<file path="src/rtl/axi_lite_slave_regs.sv">
// AXI4-Lite slave exposing a small bank of byte-strobed RW registers.
// Independent write (AW/W -> B) and read (AR -> R) engines; register contents exported flat on reg_out.
module axi_lite_slave_regs #(
  parameter int ADDR_WIDTH = 4,
  parameter int DATA_WIDTH = 32,
  parameter int NUM_REGS   = 3
) (
  input  logic                           ACLK,
  input  logic                           ARESET,
  input  logic [ADDR_WIDTH-1:0]          AWADDR,
  input  logic                           AWVALID,
  output logic                           AWREADY,
  input  logic [DATA_WIDTH-1:0]          WDATA,
  input  logic [DATA_WIDTH/8-1:0]        WSTRB,
  input  logic                           WVALID,
  output logic                           WREADY,
  output logic                           BVALID,
  input  logic                           BREADY,
  output logic [1:0]                     BRESP,
  input  logic [ADDR_WIDTH-1:0]          ARADDR,
  input  logic                           ARVALID,
  output logic                           ARREADY,
  output logic [DATA_WIDTH-1:0]          RDATA,
  output logic                           RVALID,
  input  logic                           RREADY,
  output logic [1:0]                     RRESP,
  output logic [NUM_REGS*DATA_WIDTH-1:0] reg_out
);

  localparam int STRB_W = DATA_WIDTH / 8;
  localparam int IDX_W  = ADDR_WIDTH - 2;

  localparam logic [1:0] RESP_OKAY   = 2'b00;
  localparam logic [1:0] RESP_SLVERR = 2'b10;

  typedef enum logic { W_IDLE = 1'b0, W_RESP = 1'b1 } w_state_t;
  typedef enum logic { R_IDLE = 1'b0, R_RESP = 1'b1 } r_state_t;

  function automatic logic idx_mapped(input logic [IDX_W-1:0] idx);
    return (int'(idx) < NUM_REGS);
  endfunction

  function automatic logic [DATA_WIDTH-1:0] apply_strb(
    input logic [DATA_WIDTH-1:0] old_word,
    input logic [DATA_WIDTH-1:0] new_word,
    input logic [STRB_W-1:0]     strb
  );
    logic [DATA_WIDTH-1:0] merged;
    merged = old_word;
    for (int b = 0; b < STRB_W; b++) begin
      if (strb[b]) begin
        merged[8*b +: 8] = new_word[8*b +: 8];
      end else begin
        merged[8*b +: 8] = old_word[8*b +: 8];
      end
    end
    return merged;
  endfunction

  w_state_t              w_state_q,  w_state_d;
  logic                  aw_held_q,  aw_held_d;
  logic                  w_held_q,   w_held_d;
  logic [IDX_W-1:0]      awidx_q,    awidx_d;
  logic [DATA_WIDTH-1:0] wdata_q,    wdata_d;
  logic [STRB_W-1:0]     wstrb_q,    wstrb_d;
  logic                  bvalid_q,   bvalid_d;
  logic [1:0]            bresp_q,    bresp_d;
  logic [DATA_WIDTH-1:0] regs_q [NUM_REGS];
  logic [DATA_WIDTH-1:0] regs_d [NUM_REGS];

  r_state_t              r_state_q,  r_state_d;
  logic                  rvalid_q,   rvalid_d;
  logic [1:0]            rresp_q,    rresp_d;
  logic [DATA_WIDTH-1:0] rdata_q,    rdata_d;

  logic                  aw_hs_s, w_hs_s, ar_hs_s;
  logic                  addr_avail_s, data_avail_s;
  logic [IDX_W-1:0]      wr_idx_s, rd_idx_s;
  logic [DATA_WIDTH-1:0] wr_data_s, rd_word_s;
  logic [STRB_W-1:0]     wr_strb_s;
  logic                  unused_addr_bits_s;

  // Readies come straight from registered state so the master sees them without a cycle of delay.
  assign AWREADY = !ARESET && (w_state_q == W_IDLE) && !aw_held_q;
  assign WREADY  = !ARESET && (w_state_q == W_IDLE) && !w_held_q;
  assign ARREADY = !ARESET && (r_state_q == R_IDLE);

  assign aw_hs_s = AWVALID && AWREADY;
  assign w_hs_s  = WVALID  && WREADY;
  assign ar_hs_s = ARVALID && ARREADY;

  assign addr_avail_s = aw_held_q || aw_hs_s;
  assign data_avail_s = w_held_q  || w_hs_s;
  assign wr_idx_s     = aw_held_q ? awidx_q : AWADDR[ADDR_WIDTH-1:2];
  assign wr_data_s    = w_held_q  ? wdata_q : WDATA;
  assign wr_strb_s    = w_held_q  ? wstrb_q : WSTRB;
  assign rd_idx_s     = ARADDR[ADDR_WIDTH-1:2];

  assign unused_addr_bits_s = ^{AWADDR[1:0], ARADDR[1:0]};

  assign BVALID = bvalid_q;
  assign BRESP  = bresp_q;
  assign RVALID = rvalid_q;
  assign RRESP  = rresp_q;
  assign RDATA  = rdata_q;

  genvar gi;
  generate
    for (gi = 0; gi < NUM_REGS; gi++) begin : g_reg_out
      assign reg_out[gi*DATA_WIDTH +: DATA_WIDTH] = regs_q[gi];
    end
  endgenerate

  // Read mux over the register bank; unmapped indices select nothing and yield zero.
  always_comb begin
    rd_word_s = {DATA_WIDTH{1'b0}};
    for (int i = 0; i < NUM_REGS; i++) begin
      if (rd_idx_s == i[IDX_W-1:0]) begin
        rd_word_s = regs_q[i];
      end else begin
        rd_word_s = rd_word_s;
      end
    end
  end

  // Write engine: collect AW and W in either order, commit on the edge both are present.
  always_comb begin
    w_state_d = w_state_q;
    aw_held_d = aw_held_q;
    w_held_d  = w_held_q;
    awidx_d   = awidx_q;
    wdata_d   = wdata_q;
    wstrb_d   = wstrb_q;
    bvalid_d  = bvalid_q;
    bresp_d   = bresp_q;
    regs_d    = regs_q;
    case (w_state_q)
      W_IDLE: begin
        if (addr_avail_s && data_avail_s) begin
          if (idx_mapped(wr_idx_s)) begin
            for (int i = 0; i < NUM_REGS; i++) begin
              if (wr_idx_s == i[IDX_W-1:0]) begin
                regs_d[i] = apply_strb(regs_q[i], wr_data_s, wr_strb_s);
              end else begin
                regs_d[i] = regs_q[i];
              end
            end
            bresp_d = RESP_OKAY;
          end else begin
            bresp_d = RESP_SLVERR;
          end
          bvalid_d  = 1'b1;
          aw_held_d = 1'b0;
          w_held_d  = 1'b0;
          w_state_d = W_RESP;
        end else begin
          if (aw_hs_s) begin
            awidx_d   = AWADDR[ADDR_WIDTH-1:2];
            aw_held_d = 1'b1;
          end else begin
            awidx_d   = awidx_q;
          end
          if (w_hs_s) begin
            wdata_d  = WDATA;
            wstrb_d  = WSTRB;
            w_held_d = 1'b1;
          end else begin
            wdata_d  = wdata_q;
          end
        end
      end
      W_RESP: begin
        if (BREADY) begin
          bvalid_d  = 1'b0;
          w_state_d = W_IDLE;
        end else begin
          bvalid_d  = 1'b1;
        end
      end
      default: begin
        bvalid_d  = 1'b0;
        w_state_d = W_IDLE;
      end
    endcase
  end

  // Read engine: one beat per AR, held stable until RREADY; RDATA keeps its value while idle.
  always_comb begin
    r_state_d = r_state_q;
    rvalid_d  = rvalid_q;
    rresp_d   = rresp_q;
    rdata_d   = rdata_q;
    case (r_state_q)
      R_IDLE: begin
        if (ar_hs_s) begin
          rdata_d   = rd_word_s;
          rresp_d   = idx_mapped(rd_idx_s) ? RESP_OKAY : RESP_SLVERR;
          rvalid_d  = 1'b1;
          r_state_d = R_RESP;
        end else begin
          rvalid_d  = 1'b0;
        end
      end
      R_RESP: begin
        if (RREADY) begin
          rvalid_d  = 1'b0;
          r_state_d = R_IDLE;
        end else begin
          rvalid_d  = 1'b1;
        end
      end
      default: begin
        rvalid_d  = 1'b0;
        r_state_d = R_IDLE;
      end
    endcase
  end

  // State and output registers; reset discards any half-collected or unacknowledged transaction.
  always_ff @(posedge ACLK) begin
    if (ARESET) begin
      w_state_q <= W_IDLE;
      aw_held_q <= 1'b0;
      w_held_q  <= 1'b0;
      awidx_q   <= {IDX_W{1'b0}};
      wdata_q   <= {DATA_WIDTH{1'b0}};
      wstrb_q   <= {STRB_W{1'b0}};
      bvalid_q  <= 1'b0;
      bresp_q   <= RESP_OKAY;
      for (int i = 0; i < NUM_REGS; i++) begin
        regs_q[i] <= {DATA_WIDTH{1'b0}};
      end
      r_state_q <= R_IDLE;
      rvalid_q  <= 1'b0;
      rresp_q   <= RESP_OKAY;
      rdata_q   <= {DATA_WIDTH{1'b0}};
    end else begin
      w_state_q <= w_state_d;
      aw_held_q <= aw_held_d;
      w_held_q  <= w_held_d;
      awidx_q   <= awidx_d;
      wdata_q   <= wdata_d;
      wstrb_q   <= wstrb_d;
      bvalid_q  <= bvalid_d;
      bresp_q   <= bresp_d;
      for (int i = 0; i < NUM_REGS; i++) begin
        regs_q[i] <= regs_d[i];
      end
      r_state_q <= r_state_d;
      rvalid_q  <= rvalid_d;
      rresp_q   <= rresp_d;
      rdata_q   <= rdata_d;
    end
  end

endmodule

</file>
<file path="config.mk">
export PLATFORM = ihp-sg13g2
export DESIGN_NAME = axi_lite_slave_regs
export DESIGN_NICKNAME = d
export VERILOG_FILES = /design/src/rtl/axi_lite_slave_regs.sv
export SDC_FILE = /design/constraint.sdc
export NUM_CORES = 1
export LEC_CHECK = 0
export BUFFER_PORTS_ARGS = -buffer_cell sg13g2_buf_2
export CAP_MARGIN = 10
export CORE_ASPECT_RATIO = 0.75
export CORE_MARGIN = 20
export CORE_UTILIZATION = 43
export CTS_BUF_LIST = sg13g2_buf_4
export DETAILED_ROUTE_END_ITERATION = 12
export GPL_ROUTABILITY_DRIVEN = 0
export PLACE_DENSITY_LB_ADDON = 0.08
export SLEW_MARGIN = 10
export SYNTH_ARGS = -nofsm -noshare
export SYNTH_HDL_FRONTEND = slang
export SYNTH_SLANG_ARGS = --single-unit
</file>
<file path="constraint.sdc">
create_clock -name ACLK -period 2.65 [get_ports ACLK]
set_input_delay 0.1325 -clock ACLK [delete_from_list [all_inputs] [get_ports ACLK]]
set_output_delay 0.1325 -clock ACLK [all_outputs]
set_load 0.01 [all_outputs]
</file>
==> flow_metrics.tcl, run 1 <==
set metrics [dict create \
    cap_violations 0 \
    synth_seq_area_share_pct 53.7 \
    ioPinCount 188 \
    route.final.wire_length_mm 36.4 \
    cts_setup_buffers 0 \
    rows 43 \
    crit_fanout 8 \
    syn_area_per_cell_um2 18.6 \
    area.growth.synth_to_final_pct 27.1 \
    cts_tree "built" \
    use_metal4_pct 0 \
    powerDensity_nw_per_um2 265 \
    final_cell_mix "buf_2 (182), dfrbpq_1 (173), tiehi (173), nand2_1 (142), mux2_1 (133)" \
    wl_metal4_um 429 \
    fin_ws_ns 0.708 \
    drc 0 \
    final_core_util_pct 55.9 \
    die_h_um 206 \
    drt_first_pass_iters 4 \
    synth.area.top_cells "dfrbpq_1 (54%), mux2_1 (15%), nand2_1 (6.5%), nor2b_1 (5.8%), a21oi_1 (4.3%)" \
    total_power_w 0.00530 \
    finalMaxSlewViolations 0 \
    grt_pass1_wl_mm 54.1 \
    vias 6951 \
    drive_gt1_share_pct 17.7 \
    worstPathBufferInverterCount 2 \
    worstPathArrival_ns 2.22 \
    fmax_ghz 0.515 \
    wl_metal3_mm 18.4 \
    cts_buffer_depth 3 \
    die_area_um2 53800 \
    grtUsageTotal_pct 8.87 \
    netlist_instances 848 \
    clkTransAtPathRegs_ns 0.05 \
    max-vdd-ir-drop_v 0.00396 \
    stdcell_area_um2 20000 \
    fin_setup_tns_ns 0 \
    criticalPathCategory "reg2reg" \
    worst_ep_required_time_ns 2.92 \
    ctsResizeCount 0 \
    timing.slew.headroom_pct 73.8 \
    rsz0062_at_grt "false" \
    io_buffers 181 \
    grt_overflow_total 0 \
    endpoint_kind "flip-flop" \
    start_kind "flip-flop" \
    synth_seq_cells 173 \
    grt_max_degree 17 \
    numCtsBuffers 49 \
    pre_cts_ws_ns 0.683 \
    hold_path_class "in2reg" \
    wl_per_cell_um 27.7 \
    syn_area_um2 15800 \
    grt_use_metal2_pct 19.6 \
    metal2_length_mm 17.6 \
    place_hpwl_mm 29.0 \
    finalCriticalPeriod_ns 1.94 \
    ant_nets 0 \
    clkLatencyLatePin_ns 0.39 \
    mostFrequentLayoutCell "buf_2" \
    worst_slew_pin_slew_ns 0.658 \
    grt.busiest_layer "Metal2" \
    nWellTaps 0 \
    min_period_over_period_pct 73.3 \
    postCtsHoldBufs 42 \
    grt_pass1_vias 7563 \
    slowest_stage "nand3_1" \
    yosysWarnings 1 \
    netlist.area_leader.share_pct 53.7 \
    clock_skew_ns 0.0121 \
    drv_fanout 1 \
    status "finished, violations left" \
    coreArea_um2 35900 \
    viasPerCell 5.28 \
    initial_utilization_pct 43.9 \
    fp.dieW_um 261 \
    hold_violations 0 \
    antenna_found_initial 0 \
    synth_flop_cell "dfrbpq_1" \
    crit_family "simple AND/OR/NAND/NOR gates" \
    h-tree-depth 5 \
    cts-root-buf "buf_4" \
    placed_cell_area_um2 18500 \
    final_nets 1357 \
    finalSetupViolations 0 \
    diodes 0 \
    crit_chain "inv_2, a221oi_1, buf_1, nand3_1, mux2_1" \
    drt_iter0_markers 282 \
    synth.largest_area_cell "dfrbpq_1" \
    violations "fanout limit" \
    use_metal3_pct 16.2 \
    p_leak_nw 1080 \
    synth.distinct_cells 27 \
    cts.sinks 173 \
    max_stage_delay_ns 0.53 \
]
synth_stat cells (all sizes together), types with 2 or more instances:
cell type / number
buf: 75
mux2: 133
a221oi: 2
nand3: 13
a22oi: 32
or2: 2
o21ai: 38
nand2: 142
nor2b: 100
nand2b: 5
dfrbpq: 173
a21oi: 75
nor3: 4
inv: 6
nor2: 7
nand3b: 35
power breakdown:
part	switching (W)	internal, W	total [W]
Clock	0.000667	0.000691	0.00136
Sequential	0.0000172	0.00357	0.00359
Combinational	0.000204	0.000151	0.000356
Total	0.000889	0.00441	0.00530
stage by stage:
step / instances / hold slack [ns]
after floorplan: 1021 / 0.219
after global placement: 1211 / 0.286
after detailed placement: 1211 / 0.288
after CTS: 1315 / 0.0154
after global routing: 1317 / 0.00632
final: 1317 / 0.0511
tightest hold or removal path: cells and delay by family:
family                 cells  cell delay (ns)
AOI/OAI and AO/OA          1             0.09
and+or+nand+nor            1             0.12
buffers and inverters      1             0.07
state kept, by name, summed over array words and instances (netlist names):
signal,count
reg_out,96
w_state_q,1
BVALID,1
w_held_q,1
RRESP,1
awidx_q,2
RDATA,32
wstrb_q,4
wdata_q,32
BRESP,1
RVALID,1
aw_held_q,1
per-layer routing:
| layer | part of all wire, % | vias to the layer above |
|---|---|---|
| Metal4 | 1.2 | 0 |
| Metal5 | 0 | - |
| Metal2 | 48 | 3106 |
| Metal1 | - | 3788 |
| Metal3 | 50 | 57 |
final timing paths:
check                              from                        to  slack [ns]  depth (start not counted)
setup reg to reg  w_held_q$_SDFFE_PP0P_  reg_out[77]$_SDFFE_PP0P_        0.71                          5
hold reg to reg   RDATA[4]$_SDFFE_PP0P_     RDATA[4]$_SDFFE_PP0P_        0.29                          2
hold / removal                  ARVALID    RDATA[29]$_SDFFE_PP0P_        0.05                          3
setup / recovery  w_held_q$_SDFFE_PP0P_  reg_out[77]$_SDFFE_PP0P_        0.71                          5
area by class of cell:
cell class / instances / area [µm²]
fillers: 2030 / 15800
flip-flops and latches: 173 / 8480
multi-input cells: 592 / 6520
repair buffers: 309 / 2970
tie cells: 175 / 1270
clock buffers: 49 / 711
clock inverters: 13 / 70.8
inverters: 6 / 34.5
kinds of logic after synthesis:
logic type | synth area share (%)
AO/OA/AOI/OAI | 8.97
AND/OR/NAND/NOR | 17.0
flip-flops | 53.7
other | 0.0920
multiplexers | 15.3
buffers and inverters | 4.86
Note: power is estimated with default switching activity, not from simulation.
==> run 2: changes to the inputs <==
==> constraint.sdc (replaced) <==
create_clock -name ACLK -period 1.7 [get_ports ACLK]
set_input_delay 0.085 -clock ACLK [delete_from_list [all_inputs] [get_ports ACLK]]
set_output_delay 0.085 -clock ACLK [all_outputs]
set_load 0.01 [all_outputs]
==> run 2 against run 1 <==
The flow still finishes with violations (fanout limit). Maximum frequency grew 26%. Critical path depth is the same. Die area is the same. Wire length grew 1.3%. Utilization grew 0.54 points. Design area grew 0.96%. Non-clock buffer count grew 13. Worst hold slack gained 0.039 ns. Sequential power grew 56%. Count of clock-buffer cells in the layout is the same. First-iteration DRC count shrank 7.4%. Combinational power grew 60%. Critical path type unchanged. Critical endpoint is now reg_out[50]$_SDFFE_PP0P_. Highest routed layer unchanged.
==> flow_metrics.tcl, run 2 (same netlist as run 1, synthesis figures left out) <==
set metrics [dict create \
    status "finished, violations left" \
    violations "fanout limit" \
    grt_max_degree 17 \
    antenna_found_initial 0 \
    drv_fanout 1 \
    io_buffers 181 \
    rows 43 \
    final_cell_mix "buf_2 (189), dfrbpq_1 (173), tiehi (173), nand2_1 (142), mux2_1 (133)" \
    timing.slew.headroom_pct 75.8 \
    coreArea_um2 35900 \
    cts_tree "built" \
    r2r_setup_slack_ns 0.16 \
    stdcell_area_um2 20200 \
    grt_overflow_total 0 \
    diodes 0 \
    worstPathArrival_ns 1.81 \
    cts.sinks 173 \
    worstPathBufferInverterCount 1 \
    fin_ws_ns 0.158 \
    clkLatencyLatePin_ns 0.39 \
    final_nets 1370 \
    p_leak_nw 1070 \
    grt_pass1_wl_mm 55.4 \
    pre_cts_ws_ns 0.0591 \
    crit_chain "buf_2, nand3b_1, o21ai_1, nand3_1, mux2_1" \
    area.growth.synth_to_final_pct 28.3 \
    crit_fanout 8 \
    largest_reg_flops 96 \
    vias 6965 \
    final_core_util_pct 56.4 \
    grt_pass1_vias 7635 \
    worst_slew_pin_slew_ns 0.606 \
    cap_violations 0 \
    clock_skew_ns 0.0118 \
    start_kind "flip-flop" \
    numCtsBuffers 49 \
    hold_path_class "in2reg" \
    mostFrequentLayoutCell "buf_2" \
    viasPerCell 5.24 \
    hold_violations 0 \
    finalSetupViolations 0 \
    hp-start "WVALID" \
    max_stage_delay_ns 0.58 \
    worst_ep_required_time_ns 1.97 \
    initial_utilization_pct 43.9 \
    placed_cell_area_um2 18600 \
    clkTransAtPathRegs_ns 0.05 \
    fmax_ghz 0.648 \
    reg2reg_depth 5 \
    nWellTaps 0 \
    criticalPathCategory "reg2reg" \
    fin_setup_tns_ns 0 \
    ioPinCount 188 \
    finalMaxSlewViolations 0 \
    route.final.wire_length_mm 36.9 \
    ant_nets 0 \
    drive_gt1_share_pct 18.6 \
    slowest_stage "nand3_1" \
    finalCriticalPeriod_ns 1.54 \
    endpoint_kind "flip-flop" \
    fp.dieW_um 261 \
    drc 0 \
    wl_per_cell_um 27.8 \
    crit_family "simple AND/OR/NAND/NOR gates" \
    drt_first_pass_iters 4 \
    die_area_um2 53800 \
    die_h_um 206 \
    hold_end "awidx_q[0]$_SDFFE_PP0P_" \
    min_period_over_period_pct 90.7 \
    grtUsageTotal_pct 9.07 \
    rr_endpoint "reg_out[50]$_SDFFE_PP0P_" \
    place_hpwl_mm 29.4 \
    cts_buffer_depth 3 \
    regToRegStartpoint "aw_held_q$_SDFFE_PP0P_" \
    cts-root-buf "buf_4" \
    rsz0062_at_grt "false" \
    holdPathStages 4 \
    drt_iter0_markers 261 \
    powerDensity_nw_per_um2 409 \
    max-vdd-ir-drop_v 0.00585 \
    h-tree-depth 5 \
]
[run 2: cell count changes in the layout (fill, tap and decap cells not counted)]
cell           previous run  this run
dlygate4sd3_1            44        46
buf_1                    83        79
buf_4                    49        56
buf_8                     0         1
buf_2                   182       189
[run 2: repair_timing]
action                                 4_1_cts  5_1_grt
setup buffers                                0        6
endpoints found under the hold margin       43        0
resized for setup                            0        1
hold buffers                                46        0
setup endpoints to repair                    0       42
[run 2: layout make-up]
cell class | count | area (µm²)
fill | 2031 | 15600
multi-input combinational | 592 | 6520
clock buffer | 49 | 711
sequential | 173 | 8480
clock inverter | 13 | 70.8
tie | 175 | 1270
timing repair buffer | 322 | 3160
inverter | 6 | 34.5
[run 2: how the worst max path moves through the flow]
stage	end	cells past startpoint	startpoint	slack, ns
2_1_floorplan	reg_out[64]$_SDFFE_PP0P_	8	w_held_q$_SDFFE_PP0P_	0.65
3_3_place_gp	reg_out[73]$_SDFFE_PP0P_	6	aw_held_q$_SDFFE_PP0P_	0.08
3_5_place_dp	reg_out[79]$_SDFFE_PP0P_	6	aw_held_q$_SDFFE_PP0P_	0.06
4_1_cts	reg_out[73]$_SDFFE_PP0P_	6	aw_held_q$_SDFFE_PP0P_	0.04
5_1_grt	reg_out[49]$_SDFFE_PP0P_	5	aw_held_q$_SDFFE_PP0P_	0.04
6_report	reg_out[50]$_SDFFE_PP0P_	5	aw_held_q$_SDFFE_PP0P_	0.16
[run 2: metrics by stage]
step	hold slack [ns]	power, W	std cells
final	0.0896	0.00828	1330
after global routing	0.0719	0.00856	1330
after CTS	0.0657	0.00833	1324
after detailed placement	0.265	0.00617	1216
after global placement	0.257	0.00616	1216
after floorplan	0.171	0.00598	1021
[run 2: routing by layer]
metal	vias up	wire length (µm)	share of wire, %	global-route usage [%]
Metal3	45	18400	50	16.6
Metal5	-	0	0	0
Metal2	3105	18300	49	20.0
Metal4	0	244	0.66	0
Metal1	3815	-	-	-
[run 2: power by group]
part,internal (W),switching [W]
clock,0.00108,0.00104
combinational,0.000247,0.000323
sequential,0.00557,0.0000255
total,0.00689,0.00139
[run 2: worst register-to-register path: stages, from the launching register on]
cell	delay (ns)
dfrbpq_1	0.24
buf_2	0.14
nand3b_1	0.09
o21ai_1	0.13
nand3_1	0.58
mux2_1	0.24
==> run 3: changes to the inputs <==
--- a/config.mk
+++ b/config.mk
@@ -14,6 +14,7 @@
 export DETAILED_ROUTE_END_ITERATION = 12
 export GPL_ROUTABILITY_DRIVEN = 0
 export PLACE_DENSITY_LB_ADDON = 0.08
+export REMOVE_ABC_BUFFERS = 1
 export SLEW_MARGIN = 10
 export SYNTH_ARGS = -nofsm -noshare
 export SYNTH_HDL_FRONTEND = slang
==> run 3 against run 2 <==
The run still ends with fanout limit unresolved. Utilization grew 0.16 points. Combinational power is 2% higher. Maximum frequency grew 2.6%. Count of clock-buffer cells in the layout unchanged. Die area unchanged. Register-to-register slack improved by 0.04 ns. Global-route usage is 0.27 points lower. Final cell count rose by 0.75%. Sequential share of layout area down 0.12 points. Critical path depth decreased by 1. Non-clock buffer count increased by 10.
==> flow_metrics.tcl, run 3 (same netlist as run 1, synthesis figures left out) <==
set metrics [dict create \
    max_stage_delay_ns 0.56 \
    timing.slew.headroom_pct 77.1 \
    drv_fanout 1 \
    slowest_stage "nand3_1" \
    ioPinCount 188 \
    antenna_found_initial 0 \
    clkLatencyLatePin_ns 0.39 \
    coreArea_um2 35900 \
    cts_tree "built" \
    total_power_w 0.00827 \
    drc 0 \
    area.growth.synth_to_final_pct 28.7 \
    drt_iter0_markers 242 \
    finalMaxSlewViolations 0 \
    grt.busiest_layer "Metal2" \
    finalCriticalPeriod_ns 1.50 \
    start_kind "flip-flop" \
    nWellTaps 0 \
    whs_ns 0.0577 \
    cts_setup_buffers 0 \
    fp.dieW_um 261 \
    holdPathStages 3 \
    io_buffers 181 \
    fmax_ghz 0.665 \
    numCtsBuffers 49 \
    postCtsHoldBufs 45 \
    drive_gt1_share_pct 18.2 \
    clock_skew_ns 0.0106 \
    worst_ep_required_time_ns 1.97 \
    final_nets 1380 \
    wl_metal3_mm 17.5 \
    rsz0062_at_grt "false" \
    final.fill_count 2023 \
    status "finished, violations left" \
    grtUsageTotal_pct 8.79 \
    largest_reg_flops 96 \
    ctsResizeCount 0 \
    ant_nets 0 \
    powerDensity_nw_per_um2 407 \
    crit_family "simple AND/OR/NAND/NOR gates" \
    final_cell_mix "buf_2 (188), dfrbpq_1 (173), tiehi (173), nand2_1 (142), mux2_1 (133)" \
    diodes 0 \
    cts_buffer_depth 3 \
    die_area_um2 53800 \
    hold_violations 0 \
    viasPerCell 5.19 \
    metal2_length_mm 18.1 \
    hold_path_class "in2reg" \
    rows 43 \
    use_metal3_pct 15.9 \
    cp.depth 4 \
    initial_utilization_pct 43.9 \
    crit_fanout 8 \
    wl_metal4_um 304 \
    grt_pass1_wl_mm 54.1 \
    min_period_over_period_pct 88.4 \
    vias 6949 \
    fin_ws_ns 0.197 \
    pre_cts_ws_ns 0.205 \
    criticalPathCategory "reg2reg" \
    violations "fanout limit" \
    cts.sinks 173 \
    crit_chain "inv_2, a221oi_1, nand3_1, mux2_1" \
    grt_use_metal2_pct 19.6 \
    finalSetupViolations 0 \
    max-vdd-ir-drop_v 0.00980 \
    p_leak_nw 1070 \
    endpoint_kind "flip-flop" \
    worst_slew_pin_slew_ns 0.575 \
    wl_per_cell_um 26.8 \
    grt_overflow_total 0 \
    die_h_um 206 \
    cts-root-buf "buf_4" \
    grt_pass1_vias 7600 \
    clkTransAtPathRegs_ns 0.05 \
    place_hpwl_mm 27.9 \
    worstPathArrival_ns 1.77 \
    grt_max_degree 17 \
    reg2reg_depth 4 \
    use_metal4_pct 0 \
    drt_first_pass_iters 4 \
    worstPathBufferInverterCount 1 \
    cap_violations 0 \
    h-tree-depth 5 \
    mostFrequentLayoutCell "buf_2" \
    route.final.wire_length_mm 35.9 \
]
run 3: path summary, 6_finish.rpt:
kind                                             start                  endpoint  slack [ns]
worst max-delay path             w_held_q$_SDFFE_PP0P_  reg_out[22]$_SDFFE_PP0P_        0.20
worst max register to register   w_held_q$_SDFFE_PP0P_  reg_out[22]$_SDFFE_PP0P_        0.20
worst min register to register  RDATA[26]$_SDFFE_PP0P_    RDATA[26]$_SDFFE_PP0P_        0.30
worst min-delay path                            ARESET  wdata_q[24]$_SDFFE_PP0P_        0.06
run 3: worst reg2reg max path, delay by kind of cell (launching register included):
family / cells / stage delay (ns)
mux: 1 / 0.24
simple gates: 1 / 0.56
buf+inv: 1 / 0.05
flops: 1 / 0.27
compound gates: 1 / 0.25
run 3: where the power goes:
group	total (W)	internal [W]	switching (W)
combinational	0.000582	0.000252	0.000330
sequential	0.00559	0.00557	0.0000262
clock	0.00209	0.00108	0.00102
run 3: final cells by class:
type,instances,area [µm²],share of cell area [%]
Clock buffer,49,711,3.50
Multi-Input combinational cell,592,6520,32.1
Inverter,6,34.5,0.170
Tie cell,175,1270,6.26
Sequential cell,173,8480,41.8
Clock inverter,13,70.8,0.349
Timing Repair Buffer,332,3220,15.9
run 3: routing by layer:
layer   up-vias  part of all wire [%]
Metal1     3832                     -
Metal3       55                    49
Metal2     3062                    50
Metal4        0                  0.85
Metal5        -                     0
run 3: through the flow:
| step | area [µm²] | TNS, ns | cells | utilization (%) |
|---|---|---|---|---|
| CTS | 20300 | 0 | 1340 | 56.6 |
| detailed placement | 18800 | 0 | 1233 | 52.3 |
| global placement | 18800 | 0 | 1233 | 52.3 |
| finish | 20300 | 0 | 1340 | 56.6 |
| floorplan | 16300 | -40.96 | 946 | - |
| global route | 20300 | 0 | 1340 | 56.6 |
